**config.mk**
```make
export PLATFORM = ihp-sg13g2
export DESIGN_NAME = debounce_tick
export DESIGN_NICKNAME = d
export VERILOG_FILES = /design/src/rtl/debounce_pkg.sv /design/src/rtl/sync_2ff.sv /design/src/rtl/debounce_tick.sv
export SDC_FILE = /design/constraint.sdc
export NUM_CORES = 1
export LEC_CHECK = 0
export ABC_AREA = 1
export BUFFER_PORTS_ARGS = -buffer_cell sg13g2_buf_4
export CAP_MARGIN = 20
export CORE_UTILIZATION = 35
export CTS_CLUSTER_DIAMETER = 200
export DETAILED_ROUTE_END_ITERATION = 16
export GPL_TIMING_DRIVEN = 0
export HOLD_SLACK_MARGIN = 0.03
export PLACE_DENSITY_LB_ADDON = 0.08
export SETUP_SLACK_MARGIN = 0.2
export SLEW_MARGIN = 5
export SYNTH_ARGS = -nofsm -noshare
export SYNTH_HDL_FRONTEND = slang
export SYNTH_SLANG_ARGS = --single-unit
```
**constraint.sdc**
```tcl
create_clock -name clk -period 1.2 [get_ports clk]
set_input_delay 0.24 -clock clk [delete_from_list [all_inputs] [get_ports clk]]
set_output_delay 0.24 -clock clk [all_outputs]
set_load 0.01 [all_outputs]
```
**src/rtl/debounce_pkg.sv**
```systemverilog
// Shared definitions for the switch debouncer: FSM state encoding and
// the default debounce timer width.
package debounce_pkg;

  // Default timer width; the settling window is 2^N-1 clock cycles.
  localparam int DEFAULT_N = 20;

  // Debouncer states: two stable levels and one settling window toward each.
  typedef enum logic [1:0] {
    ZERO  = 2'd0,
    WAIT1 = 2'd1,
    ONE   = 2'd2,
    WAIT0 = 2'd3
  } state_t;

endpackage

```
**src/rtl/sync_2ff.sv**
```systemverilog
// Two-flop synchronizer bringing an asynchronous 1-bit level into the clk
// domain. Both flops clear to 0 on the synchronous reset.
module sync_2ff (
  input  logic clk,
  input  logic reset,
  input  logic d,
  output logic q
);

  logic meta;

  // Shift the raw level through two flops to settle metastability.
  always_ff @(posedge clk) begin
    if (reset) begin
      meta <= 1'b0;
      q    <= 1'b0;
    end else begin
      meta <= d;
      q    <= meta;
    end
  end

endmodule

```
**src/rtl/debounce_tick.sv**
```systemverilog
// Switch debouncer: a synchronized input must hold a new level for a full
// 2^N-1 cycle window before the debounced level follows it. A one-cycle
// db_tick marks every debounced rising transition.
module debounce_tick
  import debounce_pkg::*;
#(
  parameter int N = DEFAULT_N
) (
  input  logic clk,
  input  logic reset,
  input  logic sw,
  output logic db_level,
  output logic db_tick
);

  localparam logic [N-1:0] TIMER_MAX  = {N{1'b1}};
  localparam logic [N-1:0] TIMER_ZERO = {N{1'b0}};
  localparam logic [N-1:0] TIMER_ONE  = {{(N-1){1'b0}}, 1'b1};

  logic          sw_s;
  state_t        state;
  state_t        state_next;
  logic [N-1:0]  timer;
  logic [N-1:0]  timer_next;
  logic          tick_next;
  logic          level_next;

  sync_2ff u_sync (
    .clk   (clk),
    .reset (reset),
    .d     (sw),
    .q     (sw_s)
  );

  // Next-state, window timer and rising-edge tick decode.
  always_comb begin
    state_next = state;
    timer_next = timer;
    tick_next  = 1'b0;
    case (state)
      ZERO: begin
        if (sw_s) begin
          state_next = WAIT1;
          timer_next = TIMER_MAX;
        end else begin
          state_next = ZERO;
        end
      end
      WAIT1: begin
        if (!sw_s) begin
          // Reversal aborts the window; the next attempt reloads it fully.
          state_next = ZERO;
          timer_next = TIMER_ZERO;
        end else if (timer == TIMER_ZERO) begin
          state_next = ONE;
          tick_next  = 1'b1;
        end else begin
          timer_next = timer - TIMER_ONE;
        end
      end
      ONE: begin
        if (!sw_s) begin
          state_next = WAIT0;
          timer_next = TIMER_MAX;
        end else begin
          state_next = ONE;
        end
      end
      WAIT0: begin
        if (sw_s) begin
          // Glitch low while high: return to ONE silently, no tick.
          state_next = ONE;
          timer_next = TIMER_ZERO;
        end else if (timer == TIMER_ZERO) begin
          state_next = ZERO;
        end else begin
          timer_next = timer - TIMER_ONE;
        end
      end
      default: begin
        state_next = ZERO;
        timer_next = TIMER_ZERO;
      end
    endcase
  end

  // Debounced level is high in ONE and WAIT0 (the window toward zero).
  always_comb begin
    level_next = (state_next == ONE) || (state_next == WAIT0);
  end

  // State, timer and registered outputs; reset overrides every transition.
  always_ff @(posedge clk) begin
    if (reset) begin
      state    <= ZERO;
      timer    <= TIMER_ZERO;
      db_tick  <= 1'b0;
      db_level <= 1'b0;
    end else begin
      state    <= state_next;
      timer    <= timer_next;
      db_tick  <= tick_next;
      db_level <= level_next;
    end
  end

endmodule
```
======== Yosys cells after proc, flatten, opt, wreduce, memory -nomap -nowiden ========
Cells that the tools add are included.
W data, S select, Z words.
storage, ports and cells
  bits in registers ....................... 26
  latch bits .............................. 0
  bits in writable memories ............... 0
  memory bits (read-only) ................. 0
  output and inout port bits .............. 2
  logic and storage cells ................. 35
  memories ................................ 0
cells by class
  add/subtract/negate cells ............... 1
  $mul .................................... 0
  divide/modulo/power cells ............... 0
  order comparisons ....................... 0
  equal/unequal tests ..................... 7
  shift operators ......................... 0
  multiplexer cells ....................... 14
  bitwise logic cells ..................... 2
  reductions and logical operators ........ 5
operators by type and width
  cell                     number
  $mux W20                 5
  $pmux W20 S4             1
  $logic_not A20 Y1        1
  $sub A20 B1 Y20 const B  1
  $eq A2 B2 Y1 const B     4
  $mux W2                  4
  $pmux W2 S4              1
  $mux W1                  3
  $reduce_or A3 Y1         1
  $eq A2 B1 Y1 const B     1
  $logic_not A2 Y1         1
  $ne A2 B1 Y1 const B     1
  $ne A2 B2 Y1 const B     1
  $not A1 Y1               2
  $reduce_and A2 Y1        1
  $logic_or A1 B1 Y1       1

======== Logic depth before layout (Yosys ltp) ========
Gate-level depths: netlist (run 1).
  depth in word-level cells ............... 6
  depth in mapped cells ................... 10
  depth with buffers taken out ............ 10

======== Cells and area by module ========
A second synthesis (run 1) with hierarchy kept.
unflattened totals
  cells, all modules ...................... 182
  area total of the unflattened synthesis .. 2616.3 µm²
modules (own cells, without submodules)
  module         instances  cells each  area each (µm²)  sequential area each (µm²)
  debounce_tick  1          175         2474.8           1126.7
  sync_2ff       1          7           141.5            98.0

======== Least setup slack after synthesis (run 1) ========
No wires, ideal clock.
  path type ............................... register -> register
  from .................................... register timer[0]
  to ...................................... register timer[9]
  data arrival time ....................... 1.103 ns
  required time ........................... 1.070 ns
  path slack .............................. -0.033 ns
  cell stages (with the launch flop) ...... 10
  buffers on the path ..................... 1
  period minus slack after synthesis ...... 1.233 ns
  path through ............................ dfrbpq_1 -> nor2_2 -> nand2_2 -> nor2_2 -> nand4_1 -> nor3_2 -> nor2_2 -> buf_8 -> nand2_2 -> a21oi_2
between the ends
  longest elaborated chain between the ends .. 4
  elaborated cells on any way between the ends .. 6
  classes of those cells .................. add/sub (1); mux (4); reduce/logical (1)
RTL lines
  item                                                         line                                      text
  start: declaration                                           debounce_tick.sv:23                       logic [N-1:0] timer;
  start signal: assignment                                     debounce_tick.sv:101                      timer <= timer_next;
  $sub A20 B1 Y20 / $logic_not A20 Y1 (equally long branches)  -
  $mux W20 *                                                   debounce_tick.sv:54, debounce_tick.sv:74
  $mux W20, on equally long branches                           debounce_tick.sv:70, debounce_tick.sv:50
  $pmux W20 S4 *                                               debounce_tick.sv:40                       case (state)
Mark *: on every way between the ends. The rest lies on a longest branch, timed or not.
A chain may end at the register's enable or synchronous reset.

======== Final worst setup path (run 1) ========
  from .................................... register timer[4]
  to ...................................... register timer[16]
The elaborated chain is that of the path after synthesis.

==> metrics.md, run 1 <==
| Metric | Value |
|---|---|
| PD cells | 526.3 nW/um2 |
| Ports | 5 |
| Synthesized flop and latch total | 25 |
| WHS Path Cells | 2 |
| Maximum VDD drop | 0.003845 V |
| Drt first pass iters | 4 |
| Worst-path clk slew | 50 ps |
| Final number of setup-violating endpoints | 21 |
| Max cap viols | 0 |
| Max-fanout violation count | 0 |
| Arrival time worst endpoint | 1390 ps |
| Inserted Diodes | 0 |
| Top post-synthesis cells by area | dfrbpq_1 45%, a21oi_1 9.6%, nand2_1 8.2%, o21ai_1 5.6%, a21oi_2 5.3% |
| Area of the core | 7637 um2 |
| Top cell type by total area after synthesis | dfrbpq_1 |
| Worst hold slack | 180.7 ps |
| Primary FF master, synth | dfrbpq_1 |
| Final WL | 6041 um |
| GRT Resource Usage Total | 5.606% |
| Synthesis Warnings | 1 |
| Routability Congestion | 0.4541 |
| Worst-margin pin slew | 258.1 ps |
| Die Wd | 123.4 um |
| CP Capture Type | flop |
| CTS sink cnt | 25 |
| Multi-input logic area | 1475 um2 |
| Avg Inst Size Synth | 14.32 um2 |
| Row cnt | 23 |
| Seq/Total Area, Yosys | 44.79% |
| FILL cells | 464 |
| Fin Clk Skew | 6.329 ps |
| Crit Reg-Reg Startpoint | timer[4]$_SDFFE_PP0P_ |
| Area after DPL | 3034 um2 |
| Clk buf depth | 2 |
| Hold Crit Start | sw |
| 1st-iter DRT viols | 119 |
| Achievable frequency | 762.0 MHz |
| Post-synthesis mux area share | 0% |
| Chip height | 123.4 um |
| Post-synthesis compound-gate area fraction | 20.57% |
| Worst skew pair latency | 200 ps |
| XOR/XNOR Fraction of Synth Area | 2.654% |
| Vias in the first global route | 1532 |
| CTS tree | done |
| Largest family of logic cells by synthesized area | simple AND/OR/NAND/NOR gates |
| Final Util | 49.49% |
| Hold Path Class | in2reg |
| Crit share post-route | 109.4% |
| DRC | 0 |
| Relative slew slack | 89.71% |
| Outcome | finished with violations |
| Min Clock Period, post-route | 1312 ps |
| Die area | 15220 um2 |
| Post-DR vias/cell | 5.643 |
| Tot Pwr | 1989 uW |
| Final hold violation count | 0 |
| IO buf count | 4 |
| Commonest non-fill, non-tap cell in the layout | buf_1 |
| Unique masters post-synth | 23 |
| Total grt overflow | 0 |
| Initial core utilization | 35.80% |
| Most frequent cells in the layout | 38 x buf_1, 26 x nand2_2, 25 x tiehi, 22 x a21oi_1 |
| Initial antenna violation count | 0 |
| R2R cell count | 13 |
| Share of post-route cells with drive strength above 1 | 36.82% |
| Synthesized instance count | 191 |
| P&R area growth vs syn | 38.22% |
| DP Worst Slack | -624.2 ps |
| Hold Buf Count CTS | 0 |
| Sequential cell area | 1252 um2 |
| Share of the synthesized area in the top cell type | 44.79% |
| TritonCTS Buffers | 5 |
| Simple-gate share of the synthesized area | 25.88% |
| Clk root buf | buf_4 |
| WP data required | 1280 ps |
| Final Instance Area | 3779 um2 |
| Final nets | 279 |
| Post-DP HPWL | 3866 um |
| Via count | 1563 |
| Tapcell Cnt | 0 |
| First-pass GRT wire length | 9712 um |
| CTS H-tree depth | 2 |
| Startpoint Class | flop |
| Critical Path Start | timer[4]$_SDFFE_PP0P_ |
| Post-Syn Area | 2734 um2 |
| Maximum fanout along the worst path | 2 |
| RSZ-0062 raised after global routing | yes |
| LEAKAGE | 0.2609 uW |
| Worst Setup Slack, final | -112.3 ps |
| Failing checks | setup timing |
| Max-slew violations | 0 |
| Critical path type | reg2reg |
| Routed Antenna Nets | 0 |
| WL per Instance | 21.81 um |
| Pin count of the biggest net entering global routing | 9 |
[worst max-delay path: stages (launching register included)]
cell and delay [ps]:
dfrbpq_2 200, nor2_2 70, nand2b_1 80, nor2_2 80
nand4_1 120, buf_2 120, nor3_2 100, nor2_2 70
buf_1 70, buf_1 70, buf_1 60, buf_1 80
nand2_2 30, a21oi_1 50
[synthesized netlist by cell type (2+ instances only)]
cell and count:
nor2_1 8, nand2b_1 5, nand2_1 31, nor2b_1 3, nand4_1 2, o21ai_1 17
dfrbpq_1 25, nor2_2 5, xnor2_1 4, buf_1 5, nand3_1 4, nand2_2 12
inv_2 2, inv_1 14, a21oi_1 29, a21oi_2 10, nor3_1 9
[layout make-up]
| cell class | instances | area share, % |
|---|---|---|
| plain buffers | 7 | 2.400 |
| clock buffers | 5 | 1.920 |
| clock inverters | 3 | 0.4321 |
| inverters | 16 | 2.448 |
| multi-input cells | 142 | 39.03 |
| flip-flops and latches | 25 | 33.13 |
| tie cells | 25 | 4.801 |
| repair buffers | 54 | 15.84 |
[per-stage QoR]
stage | setup TNS (ps) | instances
finish | -1201 | 277
global route | -2954 | 277
CTS | -7.714 | 272
detailed placement | -8660 | 227
global placement | -4806 | 219
floorplan | -131.8 | 215
[layer usage]
metal	vias to the layer above	GRT usage (%)	wire length [um]
Metal4	2	0.1539	216
Metal2	714	14.69	3372
Metal5	-	0	1
Metal1	803	-	-
Metal3	44	8.425	2450
[flip-flops by register name, indices dropped and copies added, names as in the netlist]
| register | cells |
|---|---|
| db_tick | 1 |
| u_sync.meta | 1 |
| db_level | 1 |
| timer | 20 |
| state | 1 |
| u_sync.q | 1 |
[final timing paths]
check	slack (ps)	to
min	180	u_sync.meta$_SDFF_PP0_
max	-110	timer[16]$_SDFFE_PP0P_
max reg2reg	-110	timer[16]$_SDFFE_PP0P_
min reg2reg	290	u_sync.q$_SDFF_PP0_
[cell families (layout without fill, tap and decap cells)]
logic type	count (synthesis)	after routing
buf+inv	23	85
xor+xnor	5	5
flops	25	25
compound gates	56	56
other cells	1	25
simple gates	81	81
[power by group]
group | internal, uW | switching, uW
registers | 1190 | 27.9
logic | 180 | 222
clock network | 162 | 209
total | 1530 | 459
[what timing repair did]
| item | 4_1_cts | 5_1_grt |
|---|---|---|
| hold endpoints to repair | 0 | 0 |
| resized for setup | 39 | 28 |
| endpoints found under the setup margin | 25 | 25 |
| pin swaps | 9 | 6 |
| setup buffers | 37 | 5 |
Power figures use the tool's default switching activity.
==> run 2, diff against run 1 <==
PLACE_DENSITY = 0.6   (was default)
PLACE_DENSITY_LB_ADDON = default   (was 0.08)
==> metrics.md, run 2 (synthesis results as in run 1) <==
| Metric | Value |
|---|---|
| Chip height | 123.4 um |
| Worst-path clk slew | 50 ps |
| Crit share post-route | 105.0% |
| Metal2 WL | 3111 um |
| Biggest register | timer |
| FILL cells | 472 |
| 1st-iter DRT viols | 59 |
| Worst-margin pin slew | 210.7 ps |
| Drt first pass iters | 4 |
| DR top layer | Metal4 |
| Top cell family by delay on the critical path | simple AND/OR/NAND/NOR gates |
| Startpoint Class | flop |
| RSZ-0062 raised after global routing | yes |
| Routed length on Metal3 | 2188 um |
| Setup_tns | -517.0 ps |
| Initial core utilization | 35.80% |
| CP max-delay cell | dfrbpq_2 |
| Vias in the first global route | 1390 |
| Hold Buf Count CTS | 0 |
| Final WL | 5433 um |
| Sequence of cells on the critical path | nor2_2 -> inv_2 -> nor2_2 -> nand4_1 -> buf_2 -> buf_1 -> buf_8 -> nor4_2 -> nand2_1 -> a21oi_2 |
| LEAKAGE | 0.2700 uW |
| Clk root buf | buf_4 |
| CP dominant cell by count | nor2_2 |
| Final nets | 268 |
| Area after DPL | 3034 um2 |
| Final number of setup-violating endpoints | 20 |
| Inserted Diodes | 0 |
| Die area | 15220 um2 |
| Clk buf depth | 2 |
| Post-DP HPWL | 3569 um |
| Max-fanout violation count | 0 |
| DP Cell Count | 227 |
| Final Instance Count excl. Fillers | 266 |
| Maximum VDD drop | 0.002678 V |
| Min Clock Period, post-route | 1260 ps |
| Via count | 1448 |
| Critical path type | reg2reg |
| Initial antenna violation count | 0 |
| Tapcell Cnt | 0 |
| Routability Congestion | 0.4481 |
| Most frequent cells in the layout | 28 x nand2_1, 28 x a21oi_1, 27 x buf_1, 25 x tiehi, 17 x o21ai_1 |
| Final Instance Area | 3593 um2 |
| IO buf count | 4 |
| Maximum fanout along the worst path | 4 |
| Post-DR vias/cell | 5.444 |
| Failing checks | setup timing |
| CTS tree | done |
| Metal4 WL post-DR | 133 um |
| Max reg flops | 20 |
| Arrival time worst endpoint | 1330 ps |
| WL per Instance | 20.42 um |
| Die Wd | 123.4 um |
| CTS sink cnt | 25 |
| Sequential cell area | 1250 um2 |
| Final Util | 47.04% |
| Routed Antenna Nets | 0 |
| Max-slew violations | 0 |
| Worst Setup Slack, final | -59.98 ps |
| TritonCTS Buffers | 5 |
| Row cnt | 23 |
| DRC | 0 |
| CP Capture Type | flop |
| Tot Pwr | 1952 uW |
| CTS H-tree depth | 2 |
| Critical path's largest stage delay | 200 ps |
| Area of the core | 7637 um2 |
| Outcome | finished with violations |
| PD cells | 543.2 nW/um2 |
| Max cap viols | 0 |
| First-pass GRT wire length | 8431 um |
| Ports | 5 |
| Achievable frequency | 793.7 MHz |
| Multi-input logic area | 1410 um2 |
| Worst skew pair latency | 200 ps |
| Final hold violation count | 0 |
| CP bufs+invs | 4 |
| Share of post-route cells with drive strength above 1 | 32.33% |
| Relative slew slack | 91.60% |
| Fin Clk Skew | 4.143 ps |
| P&R area growth vs syn | 31.39% |
| WP data required | 1270 ps |
| Total grt overflow | 0 |
| Pin count of the biggest net entering global routing | 9 |
| Hold Path Class | in2reg |
| GRT Resource Usage Total | 4.853% |
## run 2: changes by cell type in the layout (fill, tap and decap cells not counted), sizes merged
| cell | delta |
|---|---|
| buf | -11 |
## run 2: area by class of cell
cell class | count | area share (%)
tie cells | 25 | 5.051
clock buffers | 5 | 2.020
plain buffers | 7 | 2.576
multi-input cells | 142 | 39.24
inverters | 16 | 2.626
flip-flops and latches | 25 | 34.80
repair buffers | 43 | 13.23
clock inverters | 3 | 0.4545
## run 2: repair_timing
action | 4_1_cts | 5_1_grt
pin swaps | 11 | 5
endpoints found under the setup margin | 23 | 24
cloned | 0 | 0
setup buffers | 25 | 6
resized for setup | 36 | 10
## run 2: path summary, 6_finish.rpt
| check | depth (start not counted) | slack [ps] | to | start |
|---|---|---|---|---|
| worst min-delay path | 2 | 190 | u_sync.meta$_SDFF_PP0_ | sw |
| worst max-delay path | 10 | -60 | db_level$_SDFF_PP0_ | timer[10]$_SDFFE_PP0P_ |
| worst min register to register | 1 | 260 | u_sync.q$_SDFF_PP0_ | u_sync.meta$_SDFF_PP0_ |
| worst max register to register | 10 | -60 | db_level$_SDFF_PP0_ | timer[10]$_SDFFE_PP0P_ |
## run 2: through the flow
stage	setup WS, ps	hold WS, ps
after floorplan	-15.40	246.4
after global placement	-264.8	249.6
after detailed placement	-574.6	248.1
after CTS	-10.89	184.0
after global routing	-174.8	176.2
final	-59.98	189.1
## run 2: power breakdown
group          switching (uW)  internal [uW]
registers                26.6           1190
logic                     204            172
clock network             198            162
## run 2: routing by layer
metal   vias to the layer above  track usage [%]
Metal3                       23            7.208
Metal2                      641            12.78
Metal4                        0           0.1847
Metal5                        -                0
Metal1                      784                -
==> run 3, diff against run 2 <==
GPL_ROUTABILITY_DRIVEN = 0   (was default)
SYNTH_HIERARCHICAL = 1   (was default)
==> metrics.md, run 3 <==
| Metric | Value |
|---|---|
| Unique masters post-synth | 22 |
| Critical path's largest stage delay | 200 ps |
| Max cap viols | 0 |
| DRC | 0 |
| Commonest non-fill, non-tap cell in the layout | buf_1 |
| Post-synthesis mux area share | 0% |
| TritonCTS Buffers | 5 |
| Max reg flops | 20 |
| Clk root buf | buf_4 |
| Crit Reg-Reg Startpoint | timer[0]$_SDFFE_PP0P_ |
| Most frequent cells in the layout | 28 x buf_1, 25 x tiehi, 20 x nand3_1, 20 x o21ai_1, 20 x dfrbpq_1 |
| WP data required | 1280 ps |
| Hold Path Sink | u_sync/meta$_SDFF_PP0_ |
| XOR/XNOR Fraction of Synth Area | 5.548% |
| Total grt overflow | 0 |
| Sequence of cells on the critical path | nor2_2 -> nand2_2 -> nor2_2 -> buf_1 -> buf_1 -> buf_1 -> buf_1 -> buf_2 -> nand3b_1 -> o21ai_1 -> nand2_1 -> nand2_2 -> a21oi_2 |
| Share of post-route cells with drive strength above 1 | 21.51% |
| Top cell family by delay on the critical path | simple AND/OR/NAND/NOR gates |
| R2R cell count | 13 |
| Initial core utilization | 36.62% |
| Drt first pass iters | 4 |
| Final nets | 253 |
| FILL cells | 453 |
| WL per Instance | 19.39 um |
| Area of the core | 7145 um2 |
| Initial antenna violation count | 0 |
| Clock group share of total power | 18.4% |
| Hold Path Class | in2reg |
| Post-DR vias/cell | 5.422 |
| WHS Path Cells | 3 |
| Post-DP HPWL | 3321 um |
| Min Clock Period, post-route | 1305 ps |
| Combinational share of power | 18.5% |
| CTS H-tree depth | 2 |
| Top post-synthesis cells by area | dfrbpq_1 47%, a21oi_1 6.9%, nand3_1 6.9%, o21ai_1 6.9%, nand2_1 6.7% |
| CTS sink cnt | 25 |
| Die area | 14750 um2 |
| Achievable frequency | 766.5 MHz |
| Largest family of logic cells by synthesized area | simple AND/OR/NAND/NOR gates |
| First-pass GRT wire length | 8128 um |
| Primary FF master, synth | dfrbpq_1 |
| IO buf count | 4 |
| Final hold violation count | 0 |
| Relative slew slack | 92.06% |
| Die Wd | 121.5 um |
| Switching Share | 20.84% |
| LEAKAGE | 0.2469 uW |
| Final WL | 4868 um |
| Via count | 1361 |
| Inserted Diodes | 0 |
| Top-count cell post-synth | dfrbpq_1 |
| CP max-delay cell | dfrbpq_2 |
| Final Util | 47.44% |
| Crit share post-route | 108.7% |
| Pin count of the biggest net entering global routing | 9 |
| CP bufs+invs | 5 |
| RSZ-0062 raised after global routing | yes |
| Tapcell Cnt | 0 |
| Worst Setup Slack, final | -104.7 ps |
| CP Capture Type | flop |
| Worst-margin pin slew | 199.1 ps |
| Outcome | finished with violations |
| Post-synthesis compound-gate area fraction | 14.77% |
| GRT Resource Usage Total | 4.993% |
| Routed Antenna Nets | 0 |
| Share of the synthesized area in the top cell type | 46.81% |
| CP dominant cell by count | buf_1 |
| Avg Inst Size Synth | 14.38 um2 |
| Multi-input logic area | 1274 um2 |
| Startpoint Class | flop |
| CTS tree | done |
| Critical path type | reg2reg |
| Row cnt | 22 |
| P&R area growth vs syn | 29.54% |
| DP Worst Slack | -468.3 ps |
| Maximum VDD drop | 0.003131 V |
| Final number of setup-violating endpoints | 21 |
| Synthesized instance count | 182 |
| Clk buf depth | 2 |
| Max-fanout violation count | 0 |
| Synthesis Warnings | 4 |
| Seq/Total Area, Yosys | 46.81% |
| Maximum fanout along the worst path | 3 |
| Tot Pwr | 1911 uW |
| PD cells | 563.7 nW/um2 |
| Seq pwr share | 63.1% |
| Commonest cells post-synth | 25 x dfrbpq_1, 24 x nand2_1, 20 x a21oi_1, 20 x nand3_1, 20 x o21ai_1 |
| Failing checks | setup timing |
| Fin Clk Skew | 4.398 ps |
| 1st-iter DRT viols | 108 |
| Net Sw Power | 398.1 uW |
| Int Power | 1512 uW |
| Worst path depth | 13 |
| Worst-path clk slew | 50 ps |
| Ports | 5 |
| Arrival time worst endpoint | 1390 ps |
| Hold Crit Start | sw |
| Sequential cell area | 1234 um2 |
| Post-Syn Area | 2616 um2 |
| Worst skew pair latency | 200 ps |
| Simple-gate share of the synthesized area | 26.01% |
| Worst reg2reg path endpoint | timer[13]$_SDFFE_PP0P_ |
| Max-slew violations | 0 |
| Chip height | 121.5 um |
| Setup_tns | -1490 ps |
| Synthesized flop and latch total | 25 |
| Vias in the first global route | 1361 |
| Flop2flop setup slack | -100 ps |
| Top cell type by total area after synthesis | dfrbpq_1 |
| Hold Buf Count CTS | 0 |
| Biggest register | timer |
## run 3: changes by cell type in the layout (fill, tap and decap cells not counted), moves of 8 or more
cell	previous run	this run
a21oi_1	28	16
nand2_2	15	7
nand2_1	28	18
dfrbpq_2	14	5
dfrbpq_1	11	20
nand3_1	4	20
## run 3: worst max path at each step
stage | start | end | slack, ps
after floorplan | timer[1]$_SDFFE_PP0P_ | db_tick$_SDFF_PP0_ | 8
after global placement | timer[7]$_SDFFE_PP0P_ | timer[1]$_SDFFE_PP0P_ | -230
after detailed placement | timer[0]$_SDFFE_PP0P_ | timer[4]$_SDFFE_PP0P_ | -470
after CTS | timer[0]$_SDFFE_PP0P_ | db_tick$_SDFF_PP0_ | -90
after global routing | timer[4]$_SDFFE_PP0P_ | timer[13]$_SDFFE_PP0P_ | -240
final | timer[0]$_SDFFE_PP0P_ | timer[13]$_SDFFE_PP0P_ | -100
## run 3: final cells by class
class	count	share of cell area [%]
Clock inverter	3	0.4818
Inverter	16	2.784
Buffer	8	2.409
Timing Repair Buffer	38	12.85
Clock buffer	5	2.141
Sequential cell	25	36.40
Tie cell	25	5.353
Multi-Input combinational cell	131	37.58
## run 3: power by group through the flow
| stage | clock, uW | sequential (uW) | combinational, uW |
|---|---|---|---|
| 2_1_floorplan | 0 | 1220 | 190 |
| 3_3_place_gp | 0 | 1220 | 231 |
| 3_5_place_dp | 0 | 1220 | 244 |
| 4_1_cts | 370 | 1200 | 311 |
| 5_1_grt | 407 | 1210 | 391 |
| 6_report | 352 | 1210 | 353 |
## run 3: per-layer routing
metal   global-route usage, %  routed length, um  part of all wire [%]  up-vias
Metal2                  12.70               2547                    52      582
Metal5                      0                  0                     0        -
Metal1                      -                  -                     -      740
Metal4                 0.3554                288                   5.9        0
Metal3                  7.564               2032                    42       39
## run 3: cells by family (layout without fill, tap and decap cells)
group	count (synthesis)	in the layout
simple gates	79	79
compound gates	42	42
flops	25	25
buf+inv	24	70
xor+xnor	10	10
other cells	2	25
## run 3: per-stage QoR
step / hold slack [ps] / cells / instance area, um2
2_1_floorplan: 239.8 / 205 / 2787
3_3_place_gp: 242.5 / 209 / 2845
3_5_place_dp: 244.3 / 218 / 2910
4_1_cts: 170.2 / 248 / 3231
5_1_grt: 165.2 / 251 / 3389
6_report: 178.5 / 251 / 3389
## run 3: worst min-delay path, cell delays in order
cell	delay, ps
buf_4	60
inv_2	30
nor2_2	20
## run 3: repair_timing
item,CTS,global route
pin swaps,10,6
resized for setup,19,20
setup endpoints to repair,23,23
setup buffers,22,3
